$ cat config.mk
export PLATFORM = ihp-sg13g2
export DESIGN_NAME = spi_regbank
export DESIGN_NICKNAME = d
export VERILOG_FILES = /design/src/rtl/spi_regbank.sv
export SDC_FILE = /design/constraint.sdc
export NUM_CORES = 1
export LEC_CHECK = 0
export BUFFER_PORTS_ARGS = -buffer_cell sg13g2_buf_2
export CORE_MARGIN = 18
export CORE_UTILIZATION = 40
export DETAILED_ROUTE_END_ITERATION = 12
export SLEW_MARGIN = 5
export SYNTH_ARGS = -nofsm -noshare
export SYNTH_HDL_FRONTEND = slang
export SYNTH_SLANG_ARGS = --single-unit
$ cat constraint.sdc
create_clock -name clk -period 1.58 [get_ports clk]
set_input_delay 0.237 -clock clk [delete_from_list [all_inputs] [get_ports clk]]
set_output_delay 0.237 -clock clk [all_outputs]
set_load 0.02 [all_outputs]
$ cat src/rtl/spi_regbank.sv
// spi_regbank: SPI (mode 0) slave that fills a bank of NUM_REGS registers of
// DATA_W bits. A frame is 1 + ADDR_W + DATA_W bits, MSB first: R/W (1 = write),
// address, data. sclk/ncs/copi are synchronised into clk; all logic on clk.
// Optional macro SPI_READBACK_EN: read frames return register[addr] on cipo.
// Ports:
//   clk, rst        system clock, synchronous active-high reset
//   sclk, ncs, copi SPI inputs (asynchronous to clk)
//   cipo            SPI data out, 0 while ncs is high
//   regs_flat       all registers, register i at [i*DATA_W +: DATA_W]
//   wr_strobe       one-cycle pulse per committed write, with wr_addr
//   frame_err       one-cycle pulse per aborted or over-length frame
module spi_regbank #(
  parameter int ADDR_W   = 7,
  parameter int DATA_W   = 8,
  parameter int NUM_REGS = 5
) (
  input  logic                       clk,
  input  logic                       rst,
  input  logic                       sclk,
  input  logic                       ncs,
  input  logic                       copi,
  output logic                       cipo,
  output logic [NUM_REGS*DATA_W-1:0] regs_flat,
  output logic                       wr_strobe,
  output logic [ADDR_W-1:0]          wr_addr,
  output logic                       frame_err
);

  localparam int FRAME_LEN = 1 + ADDR_W + DATA_W;
  localparam int CNT_W     = $clog2(FRAME_LEN + 1);
  localparam logic [ADDR_W:0] NREGS = (ADDR_W + 1)'(NUM_REGS);

  typedef enum logic [1:0] {IDLE, SHIFT, HOLD} state_e;

  logic [2:0]           sclk_q, ncs_q;
  logic [1:0]           copi_q;
  logic [1:0]           settle_q;
  logic                 armed_q;
  state_e               state_q, state_d;
  logic [CNT_W-1:0]     cnt_q, cnt_d;
  logic [FRAME_LEN-1:0] sr_q, sr_d, sr_shift;
  logic                 ov_q, ov_d;
  logic [DATA_W-1:0]    regs_q [NUM_REGS];
  logic [DATA_W-1:0]    regs_d [NUM_REGS];
  logic                 wr_strobe_q, wr_strobe_d;
  logic [ADDR_W-1:0]    wr_addr_q, wr_addr_d;
  logic                 frame_err_q, frame_err_d;

  logic                 sclk_rise, ncs_rise, ncs_fall;
  logic                 f_rw;
  logic [ADDR_W-1:0]    f_addr;
  logic [DATA_W-1:0]    f_data;

  assign sclk_rise = sclk_q[1] & ~sclk_q[2];
  assign ncs_rise  = ncs_q[1] & ~ncs_q[2];
  assign ncs_fall  = ~ncs_q[1] & ncs_q[2];
  assign sr_shift  = {sr_q[FRAME_LEN-2:0], copi_q[1]};
  assign f_rw      = sr_q[FRAME_LEN-1];
  assign f_addr    = sr_q[FRAME_LEN-2 -: ADDR_W];
  assign f_data    = sr_q[DATA_W-1:0];

`ifdef SPI_READBACK_EN
  logic                 sclk_fall;
  logic [DATA_W-1:0]    out_q, out_d, rd_data;
  logic                 cipo_q, cipo_d;
  logic [ADDR_W-1:0]    rd_addr;

  assign sclk_fall = ~sclk_q[1] & sclk_q[2];
  assign rd_addr   = sr_shift[ADDR_W-1:0];
  assign cipo      = cipo_q & ~ncs;

  always_comb begin
    rd_data = '0;
    for (int unsigned i = 0; i < NUM_REGS; i++)
      if (rd_addr == ADDR_W'(i)) rd_data = regs_q[i];
  end
`else
  assign cipo = 1'b0;
`endif

  always_comb begin
    state_d     = state_q;
    cnt_d       = cnt_q;
    sr_d        = sr_q;
    ov_d        = ov_q;
    regs_d      = regs_q;
    wr_strobe_d = 1'b0;
    wr_addr_d   = wr_addr_q;
    frame_err_d = 1'b0;
`ifdef SPI_READBACK_EN
    out_d  = out_q;
    cipo_d = cipo_q;
`endif
    unique case (state_q)
      IDLE: begin
        if (ncs_fall && armed_q) begin
          state_d = SHIFT;
          cnt_d   = '0;
          sr_d    = '0;
          ov_d    = 1'b0;
`ifdef SPI_READBACK_EN
          out_d  = '0;
          cipo_d = 1'b0;
`endif
        end
      end
      SHIFT: begin
        // ncs rising edge wins over an sclk edge seen in the same cycle
        if (ncs_rise) begin
          frame_err_d = 1'b1;
          state_d     = IDLE;
        end else if (sclk_rise) begin
          sr_d  = sr_shift;
          cnt_d = cnt_q + CNT_W'(1);
          if (cnt_q == CNT_W'(FRAME_LEN - 1)) state_d = HOLD;
`ifdef SPI_READBACK_EN
          // last address bit just arrived: preload the read data
          if (cnt_q == CNT_W'(ADDR_W) && !sr_shift[ADDR_W]) out_d = rd_data;
`endif
        end
      end
      HOLD: begin
        if (ncs_rise) begin
          state_d = IDLE;
          if (ov_q) begin
            frame_err_d = 1'b1;
          end else if (f_rw && ({1'b0, f_addr} < NREGS)) begin
            for (int unsigned i = 0; i < NUM_REGS; i++)
              if (f_addr == ADDR_W'(i)) regs_d[i] = f_data;
            wr_strobe_d = 1'b1;
            wr_addr_d   = f_addr;
          end
        end else if (sclk_rise) begin
          ov_d = 1'b1;
        end
      end
      default: state_d = IDLE;
    endcase
`ifdef SPI_READBACK_EN
    if (state_q != IDLE && !ncs_rise && sclk_fall) begin
      cipo_d = out_q[DATA_W-1];
      out_d  = {out_q[DATA_W-2:0], 1'b0};
    end
`endif
  end

  always_ff @(posedge clk) begin
    if (rst) begin
      sclk_q      <= '0;
      ncs_q       <= '1;
      copi_q      <= '0;
      settle_q    <= '0;
      armed_q     <= 1'b0;
      state_q     <= IDLE;
      cnt_q       <= '0;
      sr_q        <= '0;
      ov_q        <= 1'b0;
      regs_q      <= '{default: '0};
      wr_strobe_q <= 1'b0;
      wr_addr_q   <= '0;
      frame_err_q <= 1'b0;
`ifdef SPI_READBACK_EN
      out_q  <= '0;
      cipo_q <= 1'b0;
`endif
    end else begin
      sclk_q <= {sclk_q[1:0], sclk};
      ncs_q  <= {ncs_q[1:0], ncs};
      copi_q <= {copi_q[0], copi};
      // Arm only once the ncs chain holds real samples and shows ncs high,
      // so a chip select already low at reset release is not taken as a start.
      if (settle_q != 2'd3) settle_q <= settle_q + 2'd1;
      if (settle_q == 2'd3 && ncs_q[2]) armed_q <= 1'b1;
      state_q     <= state_d;
      cnt_q       <= cnt_d;
      sr_q        <= sr_d;
      ov_q        <= ov_d;
      regs_q      <= regs_d;
      wr_strobe_q <= wr_strobe_d;
      wr_addr_q   <= wr_addr_d;
      frame_err_q <= frame_err_d;
`ifdef SPI_READBACK_EN
      out_q  <= out_d;
      cipo_q <= cipo_d;
`endif
    end
  end

  always_comb begin
    for (int unsigned i = 0; i < NUM_REGS; i++)
      regs_flat[i*DATA_W +: DATA_W] = regs_q[i];
  end

  assign wr_strobe = wr_strobe_q;
  assign wr_addr   = wr_addr_q;
  assign frame_err = frame_err_q;

endmodule

$ cat ihp-sg13g2_excerpts/config.mk
# From ihp-sg13g2/config.mk (excerpt)
# The design's config.mk overrides what is set with ?=.
export DONT_USE_CELLS += \
sg13g2_lgcp_1 \
sg13g2_sighold \
sg13g2_slgcp_1 \
sg13g2_dfrbp_2
export IO_PLACER_V ?= Metal2
export IO_PLACER_H ?= Metal3
export CORE_MARGIN ?= 17.5
export PLACE_DENSITY ?= 0.65
export MIN_ROUTING_LAYER    ?= Metal2
export MAX_ROUTING_LAYER    ?= Metal5
$ cat ihp-sg13g2_excerpts/tech.lef
# From ihp-sg13g2/lef/sg13g2_tech.lef (excerpt)
LAYER Metal1
  TYPE ROUTING ;
  DIRECTION HORIZONTAL ;
  PITCH 0.42 ;
  WIDTH 0.16 ;
END Metal1
LAYER Metal2
  TYPE ROUTING ;
  DIRECTION VERTICAL ;
  PITCH 0.48 ;
  WIDTH 0.20 ;
END Metal2
LAYER Metal3
  TYPE ROUTING ;
  DIRECTION HORIZONTAL ;
  PITCH 0.42 ;
  WIDTH 0.20 ;
END Metal3
LAYER Metal4
  TYPE ROUTING ;
  DIRECTION VERTICAL ;
  PITCH 0.48 ;
  WIDTH 0.20 ;
END Metal4
LAYER Metal5
  TYPE ROUTING ;
  DIRECTION HORIZONTAL ;
  PITCH 0.42 ;
  WIDTH 0.20 ;
END Metal5
# From ihp-sg13g2/lef/sg13g2_stdcell.lef (excerpt)
SITE CoreSite
  CLASS CORE ;
  SIZE 0.48 BY 3.78 ;
END CoreSite
$ cat ihp-sg13g2_excerpts/setRC.tcl
# From ihp-sg13g2/setRC.tcl (excerpt)
# Resistance in kohm and capacitance in pF, per um of wire. Final timing uses extracted values instead.
set_layer_rc -layer Metal2 -resistance 2.53519E-03 -capacitance 1.69121E-04
set_layer_rc -layer Metal3 -resistance 1.54329E-03 -capacitance 1.82832E-04
set_layer_rc -layer Metal4 -resistance 6.31424E-04 -capacitance 1.66454E-04
set_layer_rc -layer Metal5 -resistance 6.84051E-04 -capacitance 8.57431E-05
set_wire_rc -signal -resistance 2.07259E-03 -capacitance 1.73072E-04
set_wire_rc -clock -resistance 2.48603E-03 -capacitance 1.44812E-04
$ cat ihp-sg13g2_excerpts/cells.lib
/* Parts of the Liberty data used for synthesis and timing (excerpt, values as in the source).
   Cells: for some kinds of gate, the type with the most total area after synthesis (run 1). Some
   cells of the worst setup path after layout (run 1) are included. Some of that path's arcs have
   their delay table, with only the index points near the path's slews and loads. Where several
   tables fit an arc's edges, the slowest sets its delay; tables that set no delay on this path are
   left out. Further tables are examples, with their first few index points only. Everything else is
   left out. */
/* ihp-sg13g2/lib/sg13g2_stdcell_typ_1p20V_25C.lib */
library (sg13g2_stdcell_typ_1p20V_25C) {
  delay_model : table_lookup;
  capacitive_load_unit (1,pf);
  leakage_power_unit : "1pW";
  time_unit : "1ns";
  voltage_unit : "1V";
  nom_temperature : 25;
  nom_voltage : 1.2;
  operating_conditions (sg13g2_stdcell_typ_1p20V_25C) {
    process : 1;
    temperature : 25;
    voltage : 1.2;
  }
  lu_table_template (TIMING_DELAY_7x7ds1) {
    variable_1 : input_net_transition;
    variable_2 : total_output_net_capacitance;
  }
  power_lut_template (passive_POWER_7x1ds1) {
    variable_1 : input_transition_time;
  }
  cell (sg13g2_and4_1) {
    area : 14.5152;
    pin (X) {
      direction : "output";
      function : "(A*B*C*D)";
      timing () {
        related_pin : "B";
        timing_sense : positive_unate;
        timing_type : combinational;
        cell_rise (TIMING_DELAY_7x7ds1) {
          index_1 ("0.0186, 0.0966, 0.174, 0.3294");
          index_2 ("0.0234, 0.039, 0.0648");
          values ( \
            "0.210797, 0.255763, 0.328406", \
            "0.240545, 0.285983, 0.35858", \
            "0.26552, 0.311143, 0.383898", \
            "0.304998, 0.350972, 0.42413" \
          );
        }
      }
    }
    pin (A) {
      direction : "input";
      capacitance : 0.00236977;
      rise_capacitance : 0.0023564;
      fall_capacitance : 0.00238314;
    }
    pin (B) {
      direction : "input";
      capacitance : 0.00249579;
      rise_capacitance : 0.00253026;
      fall_capacitance : 0.00246131;
    }
    pin (C) {
      direction : "input";
      capacitance : 0.00249119;
      rise_capacitance : 0.00253497;
      fall_capacitance : 0.00244741;
    }
    pin (D) {
      direction : "input";
      capacitance : 0.00249915;
      rise_capacitance : 0.00255237;
      fall_capacitance : 0.00244592;
    }
  }
  cell (sg13g2_dfrbpq_1) {
    area : 48.9888;
    cell_leakage_power : 510.516;
    pin (Q) {
      direction : "output";
      function : "IQ";
      timing () {
        related_pin : "CLK";
        timing_sense : non_unate;
        timing_type : rising_edge;
        cell_rise (TIMING_DELAY_7x7ds1) {
          index_1 ("0.0186, 0.0966");
          index_2 ("0.001, 0.0234, 0.039");
          values ( \
            "0.156312, 0.221556, 0.264872", \
            "0.193883, 0.259702, 0.303134" \
          );
        }
      }
    }
    pin (CLK) {
      direction : "input";
      capacitance : 0.00276968;
      rise_capacitance : 0.00296935;
      fall_capacitance : 0.00253673;
      internal_power () {
        rise_power (passive_POWER_7x1ds1) {
          index_1 ("0.0186, 0.0966, 0.174");
          values ( \
            "0.0110468, 0.0106605, 0.0106869" \
          );
        }
      }
    }
    pin (D) {
      direction : "input";
      capacitance : 0.00141962;
      rise_capacitance : 0.00140953;
      fall_capacitance : 0.00142972;
    }
    pin (RESET_B) {
      direction : "input";
      capacitance : 0.00508666;
      rise_capacitance : 0.00509659;
      fall_capacitance : 0.00507838;
    }
    ff (IQ,IQN) {
      clear : "RESET_B'";
      clocked_on : "CLK";
      next_state : "D";
    }
  }
  cell (sg13g2_mux2_1) {
    area : 18.144;
    cell_leakage_power : 246.339;
    pin (X) {
      direction : "output";
      function : "(!S*A0)+(S*A1)";
    }
    pin (A0) {
      direction : "input";
      capacitance : 0.00278055;
      rise_capacitance : 0.00282301;
      fall_capacitance : 0.00273808;
    }
    pin (A1) {
      direction : "input";
      capacitance : 0.00288461;
      rise_capacitance : 0.0029269;
      fall_capacitance : 0.00284232;
    }
    pin (S) {
      direction : "input";
      capacitance : 0.00505031;
      rise_capacitance : 0.00509659;
      fall_capacitance : 0.00500403;
    }
  }
  cell (sg13g2_mux2_2) {
    area : 19.9584;
    pin (X) {
      direction : "output";
      function : "(!S*A0)+(S*A1)";
      timing () {
        related_pin : "S";
        timing_sense : negative_unate;
        timing_type : combinational;
        when : "(A0 * !A1)";
        cell_fall (TIMING_DELAY_7x7ds1) {
          index_1 ("0.174, 0.3294");
          index_2 ("0.001, 0.0468");
          values ( \
            "0.214624, 0.293276", \
            "0.245266, 0.323874" \
          );
        }
      }
    }
    pin (A0) {
      direction : "input";
      capacitance : 0.00277208;
      rise_capacitance : 0.00281155;
      fall_capacitance : 0.0027326;
    }
    pin (A1) {
      direction : "input";
      capacitance : 0.00287527;
      rise_capacitance : 0.00291488;
      fall_capacitance : 0.00283566;
    }
    pin (S) {
      direction : "input";
      capacitance : 0.00504218;
      rise_capacitance : 0.0050886;
      fall_capacitance : 0.00499575;
    }
  }
  cell (sg13g2_nand3_1) {
    area : 9.072;
    cell_leakage_power : 87.1848;
    pin (Y) {
      direction : "output";
      function : "!(A*B*C)";
    }
    pin (A) {
      direction : "input";
      capacitance : 0.00287977;
      rise_capacitance : 0.00291574;
      fall_capacitance : 0.0028438;
    }
    pin (B) {
      direction : "input";
      capacitance : 0.00300949;
      rise_capacitance : 0.00311491;
      fall_capacitance : 0.00290407;
    }
    pin (C) {
      direction : "input";
      capacitance : 0.00297917;
      rise_capacitance : 0.00310025;
      fall_capacitance : 0.00285809;
    }
  }
  cell (sg13g2_nor2b_1) {
    area : 9.072;
    cell_leakage_power : 130.258;
    pin (Y) {
      direction : "output";
      function : "!(A+!B_N)";
    }
    pin (A) {
      direction : "input";
      capacitance : 0.00292348;
      rise_capacitance : 0.00299738;
      fall_capacitance : 0.00284958;
    }
    pin (B_N) {
      direction : "input";
      capacitance : 0.00226593;
      rise_capacitance : 0.00229613;
      fall_capacitance : 0.00223574;
    }
  }
  cell (sg13g2_nor2b_2) {
    area : 12.7008;
    pin (Y) {
      direction : "output";
      function : "!(A+!B_N)";
      timing () {
        related_pin : "B_N";
        timing_sense : positive_unate;
        timing_type : combinational;
        cell_rise (TIMING_DELAY_7x7ds1) {
          index_1 ("0.0186, 0.0966");
          index_2 ("0.001, 0.0468");
          values ( \
            "0.0785573, 0.213982", \
            "0.116584, 0.252127" \
          );
        }
      }
    }
    pin (A) {
      direction : "input";
      capacitance : 0.00567165;
      rise_capacitance : 0.00582798;
      fall_capacitance : 0.00551533;
    }
    pin (B_N) {
      direction : "input";
      capacitance : 0.00268047;
      rise_capacitance : 0.00272502;
      fall_capacitance : 0.00263592;
    }
  }
}
* Use of the excerpt's cells after synthesis (run 1)
** Instances and area
- dfrbpq_1 :: number 84, total area 4115.1 um2
- mux2_1 :: number 35, total area 635.0 um2
- nor2b_1 :: number 58, total area 526.2 um2
- nand3_1 :: number 20, total area 181.4 um2
- mux2_2 :: number 8, total area 159.7 um2
- and4_1 :: number 2, total area 29.0 um2
- nor2b_2 :: number 2, total area 25.4 um2
- other types (26) :: number 131, total area 1226.5 um2
- total :: number 340, total area 6898.3 um2

* Worst setup path after layout (run 1), arc by arc
Loads are pin plus wire capacitance. Wire resistance can move a delay away from a plain table lookup.
** Launch
- Path type :: register to register
- Launch clock arrival :: 0.3327 ns
** Arc by arc
- dfrbpq_1 :: arc CLK to Q, edges rise to rise, wire delay to the input 0.0000 ns, input slew 0.0342 ns, output load 0.0200 pF, arc delay 0.2191 ns
- nor2b_2 :: arc B_N to Y, edges rise to rise, wire delay to the input 0.0002 ns, input slew 0.0885 ns, output load 0.0203 pF, arc delay 0.1696 ns
- and4_1 :: arc D to X, edges rise to rise, wire delay to the input 0.0001 ns, input slew 0.1058 ns, output load 0.0254 pF, arc delay 0.2591 ns
- and4_1 :: arc B to X, edges rise to rise, wire delay to the input 0.0004 ns, input slew 0.1213 ns, output load 0.0577 pF, arc delay 0.3459 ns
- mux2_2 :: arc S to X, edges rise to fall, wire delay to the input 0.0018 ns, input slew 0.2469 ns, output load 0.0038 pF, arc delay 0.2339 ns
** End of the path
- Arrival time :: 1.5628 ns
- Required time :: 1.7957 ns
- Setup slack :: 0.2329 ns

==> impl_results.md, run 1 <==
- Outcome: finished with violations
- Failing checks: max-fanout violations
- Max IR drop VDD: ~5.2 mV
- Vert. Die Dim: 167.3 um
- Fin. Hold Viols: 0
- Family with the most delay on the worst path: simple AND/OR/NAND/NOR gates
- Max incr delay on CP: 0.35 ns
- CP Depth: 4
- Dpl cells: between 400 and 500
- First drt pass iteration count: 4
- Row cnt: 34
- Required @ worst endpoint: between 1.5 and 2 ns
- Dominant cell type by area after synthesis: dfrbpq_1
- Crit path time final: 1.347 ns
- Post-DP HPWL: ~8700 um
- Die width: 167.3 um
- Yosys reg bits: 84
- Grt ovf: 0
- Register area share after synthesis: about three fifths
- Setup crit end kind: register
- I/O Pins: 55
- Port bufs: 53
- Initial antenna violation count: 0
- CP bufs+invs: 0
- Mean Syn Cell Area: 20.29 um^2
- CORE AREA: roughly 0.017 mm^2
- Root Buffer: buf_4
- Combinational power share: ~1.7%
- Synth top area share: 59.65%
- CTS HTree Levels: 4
- HP Class: in2reg
- Crit path cell chain: nor2b_2 > and4_1 > and4_1 > mux2_2
- Max stage delay cell, worst path: and4_1
- Postcts setup bufs: 0
- Post_cts resized: 0
- Post-Synthesis Cells: 340
- Final setup fails: 0
- Sequential fraction of design power: about 67%
- CTS tree: built
- Worst Skew: 0.006426 ns
- Starting Density: 40.96%
- Critical path class: reg2reg
- P_int: 3.686 mW
- Cells taking the most area after synthesis: dfrbpq_1, mux2_1, nor2b_1
- Rel. slew slack: 85.37%
- Max_cap viols: 0
- Static Leak: between 500 and 600 nW
- Tap cell count: 0
- Worst Max-Slew Pin Slew: 0.3669 ns
- CTS max path bufs: 2
- CTS sink cnt: 84
- Nets@finish: roughly 510
- Unique masters post-synth: 33
- DRT antenna net count: 0
- Most frequent cells in the layout: dfrbpq_1, tiehi, nor2b_1
- Vias: 2588
- RSZ-0062 raised after global routing: false
- Per-cell routed wire length: 22.20 um
- N_diodes: 0
- Clock Latency Late Sink: 0.34 ns
- Net Sw Power: around 0.6 mW
- Final RePlAce weighted congestion: between 0.4 and 0.5
- Worst-path maximum fanout: 8
- Post-Route WL: about 11000 um
- Layout cell share with drive strength beyond 1: approximately 16%
- Tot GR Track Use: under 10%
- CTS hold repair buffers: 0
- Cell Pwr Density: 511.3 mW/mm^2
- Starting DRT DRC Count: 152
- Synth Warn #: 1
- Vias in the first global route: 2831
- CP startpoint kind: register
- First-pass GRT wire length: 18440 um
- Net Sw Frac: 14.36%
- Largest net degree at the start of global routing: 17
- CTS clk-pin slew, worst paths: about 0.040 ns
- Max-fanout violation count: 1
- Reg2reg path depth: 4
- Synthesized area: approximately 0.0069 mm^2
- Hold path depth: 2
- Crit path top cell by count: and4_1
- Setup TNS: 0 ns
- Final Cycle Share: 85.26%
- DRC viols: 0
- Fin. max-slew vios: 0
- Final std cells w/o fill: 514
- Die ar.: 0.02800 mm^2
- TritonCTS Buffers: 17
- Max Freq: 0.7423 GHz
- Clock network power share: a little under a third
- WP data arrival: 1.56 ns
- Area Growth Syn to Fin: 22.04%
- Number of vias per cell: 5.035
[registers in the layout (all words and copies together), names as in the netlist]
name,flops
sclk_q,3
regs_flat,40
ncs_q,3
wr_strobe,1
settle_q,2
state_q,2
ov_q,1
armed_q,1
sr_q,16
copi_q,2
frame_err,1
cnt_q,5
wr_addr,7
[metrics by stage]
step / power (mW) / worst slack (ns) / hold slack (ns) / utilization [%] / cell area (um^2)
floorplan: 2.968 / 0.4264 / 0.2464 / - / 7501
global placement: 2.986 / 0.2771 / 0.2553 / 47.27 / 7962
detailed placement: 2.987 / 0.2423 / 0.2602 / 47.27 / 7962
CTS: 4.336 / 0.2253 / 0.03984 / 49.99 / 8419
global route: 4.437 / 0.1473 / 0.02107 / 49.99 / 8419
finish: 4.305 / 0.2329 / 0.04737 / 49.99 / 8419
[logic make-up (layout without fill, tap and decap cells)]
logic type	count (synthesis)	after routing	share of synthesized area [%]
and+or+nand+nor	145	145	19.67
muxes	43	43	11.52
other	2	85	0.2104
DFF	84	84	59.65
AOI/OAI and AO/OA	33	33	4.497
buffers and inverters	33	124	4.445
[path summary, 6_finish.rpt]
path               from      endpoint  slack [ns]
max          state_q[1]  regs_flat[1]        0.23
max reg2reg  state_q[1]  regs_flat[1]        0.23
min                copi     copi_q[0]        0.05
min reg2reg   sclk_q[0]     sclk_q[1]        0.27
[layout make-up]
cell class / instances / area, um^2
inverter: 10 / 54.43
sequential: 84 / 4115
multi-input combinational: 221 / 2462
tie: 85 / 616.9
fill: 965 / 8422
clock buffer: 17 / 391.9
clock inverter: 12 / 65.32
timing repair buffer: 85 / 713.1
[Yosys cell counts (all sizes together)]
library cell,count
nor4,1
nand4,10
a221oi,1
a22oi,1
a21o,1
nand3b,2
nor2,10
and2,6
and4,2
or3,2
buf,23
nor3,8
inv,10
tiehi,1
o21ai,15
nor2b,60
nand3,20
nand2b,7
tielo,1
or4,1
mux2,43
a21oi,15
or2,5
nand2,11
dfrbpq,84
[layer usage]
layer	vias up	track usage [%]	wire, um
Metal5	-	0	0
Metal4	0	0	41
Metal3	8	8.415	4690
Metal2	1106	15.99	6681
Metal1	1474	-	-
[power by group through the flow]
| stage | clock, mW | sequential [mW] | combinational [mW] |
|---|---|---|---|
| floorplan | 0 | 2.91 | 0.0541 |
| global placement | 0 | 2.92 | 0.0700 |
| detailed placement | 0 | 2.92 | 0.0708 |
| CTS | 1.38 | 2.88 | 0.0709 |
| global route | 1.47 | 2.88 | 0.0849 |
| finish | 1.35 | 2.88 | 0.0730 |
No activity file was read; power rests on OpenSTA's default activity.
==> run 2, diff against run 1 <==
==> constraint.sdc (replaced) <==
create_clock -name clk -period 1.58 [get_ports clk]
set_input_delay 0.079 -clock clk [delete_from_list [all_inputs] [get_ports clk]]
set_output_delay 0.079 -clock clk [all_outputs]
set_load 0.1 [all_outputs]
==> impl_results.md, run 2 (synthesis results as in run 1) <==
- Outcome: finished with violations (unchanged)
- Failing checks: max-fanout violations (unchanged)
- Total Power: 4.313 mW (was 4.305 mW)
- Final setup fails: 0 (unchanged)
- Cell Pwr Density: 513.3 mW/mm^2 (was 511.3 mW/mm^2)
- Reg2reg path depth: 4 (unchanged)
- Per-cell routed wire length: 22.51 um (was 22.20 um)
- Row cnt: 34 (unchanged)
- Tot GR Track Use: 5.767% (was 5.866%)
- CTS clk-pin slew, worst paths: 0.04 ns (about the same)
- Metal2 wire length: 6560 um (was 6681 um)
- Most frequent cells in the layout: dfrbpq_1, tiehi, nor2b_1 (unchanged)
- Die ar.: 0.02800 mm^2 (unchanged)
- Nets@finish: 503 (was 509)
- Final Cycle Share: 85.91% (was 85.26%)
- Max-fanout violation count: 1 (unchanged)
- Fin util: 49.89% (was 49.99%)
- R2R Setup Slk: 0.22 ns (was 0.23 ns)
- Port bufs: 53 (unchanged)
- Setup TNS: 0 ns (unchanged)
- Metal4 Routed Length: 171 um (was 41 um)
- I/O Pins: 55 (unchanged)
- Final RePlAce weighted congestion: 0.4780 (was 0.4796)
- DRT antenna net count: 0 (unchanged)
- Grt ovf: 0 (unchanged)
- Largest register FFs: 40 (unchanged)
- Starting Density: 40.96% (unchanged)
- Vias in the first global route: 2737 (was 2831)
- Area Growth Syn to Fin: 21.80% (was 22.04%)
- Number of vias per cell: 5.331 (was 5.035)
- Layout cell share with drive strength beyond 1: 16.54% (was 16.34%)
- Worst-path maximum fanout: 8 (unchanged)
- CTS HTree Levels: 4 (unchanged)
- Hold path start: rst (was copi)
- Max IR drop VDD: 4.643 mV (was 5.250 mV)
- WP data arrival: 1.58 ns (was 1.56 ns)
- HP Class: in2reg (unchanged)
- Fin. max-slew vios: 0 (unchanged)
- TritonCTS Buffers: 17 (unchanged)
- DRC viols: 0 (unchanged)
- Root Buffer: buf_4 (unchanged)
- Vias: 2708 (was 2588)
- Die width: 167.3 um (unchanged)
- CP startpoint kind: register (unchanged)
- Worst Skew: 0.01227 ns (was 0.006426 ns)
- Critical R2R Launch: ncs_q[1] (was state_q[1])
- Tap cell count: 0 (unchanged)
- Worst Max-Slew Pin Slew: 0.4609 ns (was 0.3669 ns)
- Static Leak: 569.5 nW (was 566.9 nW)
- Starting DRT DRC Count: 146 (was 152)
- N_diodes: 0 (unchanged)
- Critical path class: reg2reg (unchanged)
- Vert. Die Dim: 167.3 um (unchanged)
- Setup crit end kind: register (unchanged)
- CTS max path bufs: 2 (unchanged)
- Clock Latency Late Sink: 0.35 ns (was 0.34 ns)
- Crit path time final: 1.357 ns (was 1.347 ns)
- Post-DP HPWL: 8519 um (was 8711 um)
- CTS tree: built (unchanged)
- Initial antenna violation count: 0 (unchanged)
- RSZ-0062 raised after global routing: false (unchanged)
- CTS sink cnt: 84 (unchanged)
- Post-Route WL: 11430 um (was 11410 um)
- Postcts setup bufs: 0 (unchanged)
- CORE AREA: 0.01684 mm^2 (unchanged)
- Fin. Hold Viols: 0 (unchanged)
- Max Freq: 0.7367 GHz (was 0.7423 GHz)
- Hold endpoint: sr_q[5] (was copi_q[0])
- Rel. slew slack: 81.62% (was 85.37%)
- Hold path depth: 4 (was 2)
- Largest net degree at the start of global routing: 17 (unchanged)
- First drt pass iteration count: 4 (unchanged)
- Required @ worst endpoint: 1.80 ns (about the same)
- First-pass GRT wire length: 17970 um (was 18440 um)
- R2r endpoint: regs_flat[5] (was regs_flat[1])
- Max_cap viols: 0 (unchanged)
- Metal3 wire length: 4702 um (was 4690 um)
- FILL cells: 969 (was 965)
## run 2: changes by cell type in the layout (fill, tap and decap cells not counted), sizes merged
cell | previous run | this run
buf | 102 | 93
dlygate4sd3 | 0 | 3
## run 2: power by group
group / total, mW / switching [mW] / internal, mW
logic: 0.0793 / 0.0575 / 0.0218
clock network: 1.35 / 0.561 / 0.787
registers: 2.88 / 0.00405 / 2.88
## run 2: through the flow
step	std cells	worst slack (ns)	hold slack [ns]	instance area [um^2]
after CTS	508	0.2238	0.1449	8402
after floorplan	423	0.4264	0.1691	7501
after global routing	508	0.08448	0.1412	8402
final	508	0.2226	0.1383	8402
after global placement	476	0.2738	0.2350	7896
after detailed placement	476	0.2313	0.2349	7896
## run 2: timing repair
| item | in CTS | in global routing |
|---|---|---|
| gates resized for setup | 0 | 0 |
| hold buffers | 3 | 0 |
| setup endpoints to repair | 0 | 0 |
| endpoints found under the hold margin | 3 | 0 |
## run 2: worst max-delay path by stage
stage,start,to,slack (ns),cells after the start
2_1_floorplan,state_q[1],regs_flat[5],0.43,6
3_3_place_gp,ncs_q[1],regs_flat[1],0.27,4
3_5_place_dp,ncs_q[1],regs_flat[1],0.23,4
4_1_cts,ncs_q[1],regs_flat[1],0.22,4
5_1_grt,ncs_q[1],regs_flat[5],0.08,4
6_report,ncs_q[1],regs_flat[5],0.22,4
## run 2: cell type report
type | instances | area [um^2] | area share [%]
clock buffer | 17 | 391.9 | 4.664
timing repair buffer | 79 | 696.7 | 8.292
tie | 85 | 616.9 | 7.342
multi-input combinational | 221 | 2462 | 29.30
sequential | 84 | 4115 | 48.97
inverter | 10 | 54.43 | 0.6478
clock inverter | 12 | 65.32 | 0.7774
## run 2: per-layer routing
layer	up-vias	global-route usage [%]	share of wire, %
Metal5	-	0	0
Metal4	0	0	1.5
Metal3	39	8.415	41
Metal2	1206	15.54	57
Metal1	1463	-	-
## run 2: worst max-delay path: stages (launching register included)
cell and delay (ns):
dfrbpq_1 0.21, nor2b_2 0.19, and4_1 0.27, and4_1 0.34
mux2_2 0.23
==> run 3, diff against run 2 <==
CAP_MARGIN = 20   (was unset)
RECOVER_POWER = 25   (was unset)
==> impl_results.md, run 3 (synthesis results as in run 1) <==
- Outcome: finished with violations (unchanged)
- Failing checks: max-fanout violations (unchanged)
- Setup crit end kind: register (unchanged)
- Max IR drop VDD: 4.643 mV (about the same)
- First drt pass iteration count: 4 (unchanged)
- Per-cell routed wire length: 22.43 um (was 22.51 um)
- Combinational power share: 1.8% (about the same)
- Post-DP HPWL: 8519 um (unchanged)
- Vias in the first global route: 2737 (unchanged)
- Worst Skew: 0.01377 ns (was 0.01227 ns)
- Port bufs: 53 (unchanged)
- R2r endpoint: regs_flat[5] (unchanged)
- CP startpoint kind: register (unchanged)
- Crit path time final: 1.361 ns (was 1.357 ns)
- Final Cycle Share: 86.16% (was 85.91%)
- Rel. slew slack: 81.65% (was 81.62%)
- HP Class: in2reg (unchanged)
- Most frequent cells in the layout: dfrbpq_1, tiehi, nor2b_1 (unchanged)
- Die ar.: 0.02800 mm^2 (unchanged)
- Area Growth Syn to Fin: 21.20% (was 21.80%)
- Setup TNS: 0 ns (unchanged)
- Vert. Die Dim: 167.3 um (unchanged)
- First-pass GRT wire length: 17970 um (unchanged)
- Required @ worst endpoint: 1.80 ns (about the same)
- Fin. Hold Viols: 0 (unchanged)
- Max-fanout violation count: 1 (unchanged)
- Layout cell share with drive strength beyond 1: 12.01% (was 16.54%)
- CTS tree: built (unchanged)
- DRT antenna net count: 0 (unchanged)
- Total Power: 4.311 mW (was 4.313 mW)
- TritonCTS Buffers: 17 (unchanged)
- Post_cts resized: 0 (unchanged)
- Worst-path maximum fanout: 8 (unchanged)
- Vias: 2701 (was 2708)
- Clock Latency Late Sink: 0.35 ns (about the same)
- Starting Density: 40.96% (unchanged)
- Largest net degree at the start of global routing: 17 (unchanged)
- Place WS: 0.2313 ns (unchanged)
- Max Freq: 0.7345 GHz (was 0.7367 GHz)
- Dpl cells: 476 (unchanged)
- P_int: 3.689 mW (was 3.690 mW)
- Final WS setup: 0.2186 ns (was 0.2226 ns)
- CTS HTree Levels: 4 (unchanged)
- Critical R2R Launch: ncs_q[1] (unchanged)
- R2R Setup Slk: 0.22 ns (about the same)
- Worst Max-Slew Pin Slew: 0.4602 ns (was 0.4609 ns)
- Root Buffer: buf_4 (unchanged)
- Reg2reg path depth: 4 (unchanged)
- Post-Route WL: 11400 um (was 11430 um)
- CTS max path bufs: 2 (unchanged)
- Final std cells w/o fill: 508 (unchanged)
- N_diodes: 0 (unchanged)
- Fin util: 49.64% (was 49.89%)
- Starting DRT DRC Count: 145 (was 146)
- CTS sink cnt: 84 (unchanged)
- Final RePlAce weighted congestion: 0.4780 (unchanged)
- Cell Pwr Density: 515.7 mW/mm^2 (was 513.3 mW/mm^2)
- DRC viols: 0 (unchanged)
- Row cnt: 34 (unchanged)
- Fin. max-slew vios: 0 (unchanged)
- Net Sw Power: 0.6216 mW (was 0.6225 mW)
- Worst Setup SP: ncs_q[1] (unchanged)
- Largest register FFs: 40 (unchanged)
- Grt ovf: 0 (unchanged)
- Critical path class: reg2reg (unchanged)
- Tap cell count: 0 (unchanged)
- Nets@finish: 503 (unchanged)
- Postcts setup bufs: 0 (unchanged)
- Initial antenna violation count: 0 (unchanged)
- Tot GR Track Use: 5.767% (unchanged)
- I/O Pins: 55 (unchanged)
- Max_cap viols: 0 (unchanged)
- Crit path to: regs_flat[5] (unchanged)
- Net Sw Frac: 14.42% (was 14.43%)
- CTS hold repair buffers: 3 (unchanged)
- Clock network power share: 31.3% (about the same)
- CORE AREA: 0.01684 mm^2 (unchanged)
- CTS clk-pin slew, worst paths: 0.04 ns (about the same)
- Sequential fraction of design power: 66.9% (about the same)
- FILL cells: 977 (was 969)
- Final setup fails: 0 (unchanged)
- RSZ-0062 raised after global routing: false (unchanged)
- Static Leak: 568.6 nW (was 569.5 nW)
- Die width: 167.3 um (unchanged)
- Number of vias per cell: 5.317 (was 5.331)
- WP data arrival: 1.58 ns (about the same)
==> run 3: cell count changes in the layout (fill, tap and decap cells not counted) <==
cell   delta
buf_2    -23
buf_1    +23
==> run 3: stage by stage <==
step                instance area [um^2]  hold WS, ns
floorplan                           7501       0.1691
global placement                    7896       0.2350
detailed placement                  7896       0.2349
CTS                                 8402       0.1449
global route                        8361       0.2179
finish                              8361       0.2192
==> run 3: worst min-delay path by stage <==
| stage | start | to | cells after the start |
|---|---|---|---|
| after floorplan | copi | copi_q[0] | 1 |
| after global placement | sclk | sclk_q[0] | 2 |
| after detailed placement | sclk | sclk_q[0] | 2 |
| after CTS | rst | sr_q[4] | 4 |
| after global routing | ncs | ncs_q[0] | 3 |
| final | rst | sr_q[5] | 4 |
==> run 3: cell type report <==
cell class,count,area [um^2],area share (%)
Multi-Input combinational cell,221,2462,29.45
Clock inverter,12,65.32,0.7812
Clock buffer,17,391.9,4.687
Timing Repair Buffer,79,655.0,7.834
Inverter,10,54.43,0.6510
Sequential cell,84,4115,49.22
Tie cell,85,616.9,7.378
==> run 3: routing by layer <==
metal	up-vias	global-route usage, %	routed length (um)
Metal5	-	0	25
Metal4	4	0	181
Metal1	1462	-	-
Metal3	45	8.415	4702
Metal2	1190	15.54	6485
==> run 3: power by group through the flow <==
stage | sequential [mW] | combinational [mW] | clock (mW)
after floorplan | 2.91 | 0.0577 | 0
after global placement | 2.92 | 0.0713 | 0
after detailed placement | 2.92 | 0.0725 | 0
after CTS | 2.88 | 0.0770 | 1.39
after global routing | 2.88 | 0.0902 | 1.48
final | 2.88 | 0.0790 | 1.35
==> run 3: worst max-delay path, cell delays in order, from the launching register on <==
cell      delay, ns
dfrbpq_1       0.21
nor2b_2        0.19
and4_1         0.27
and4_1         0.34
mux2_2         0.23
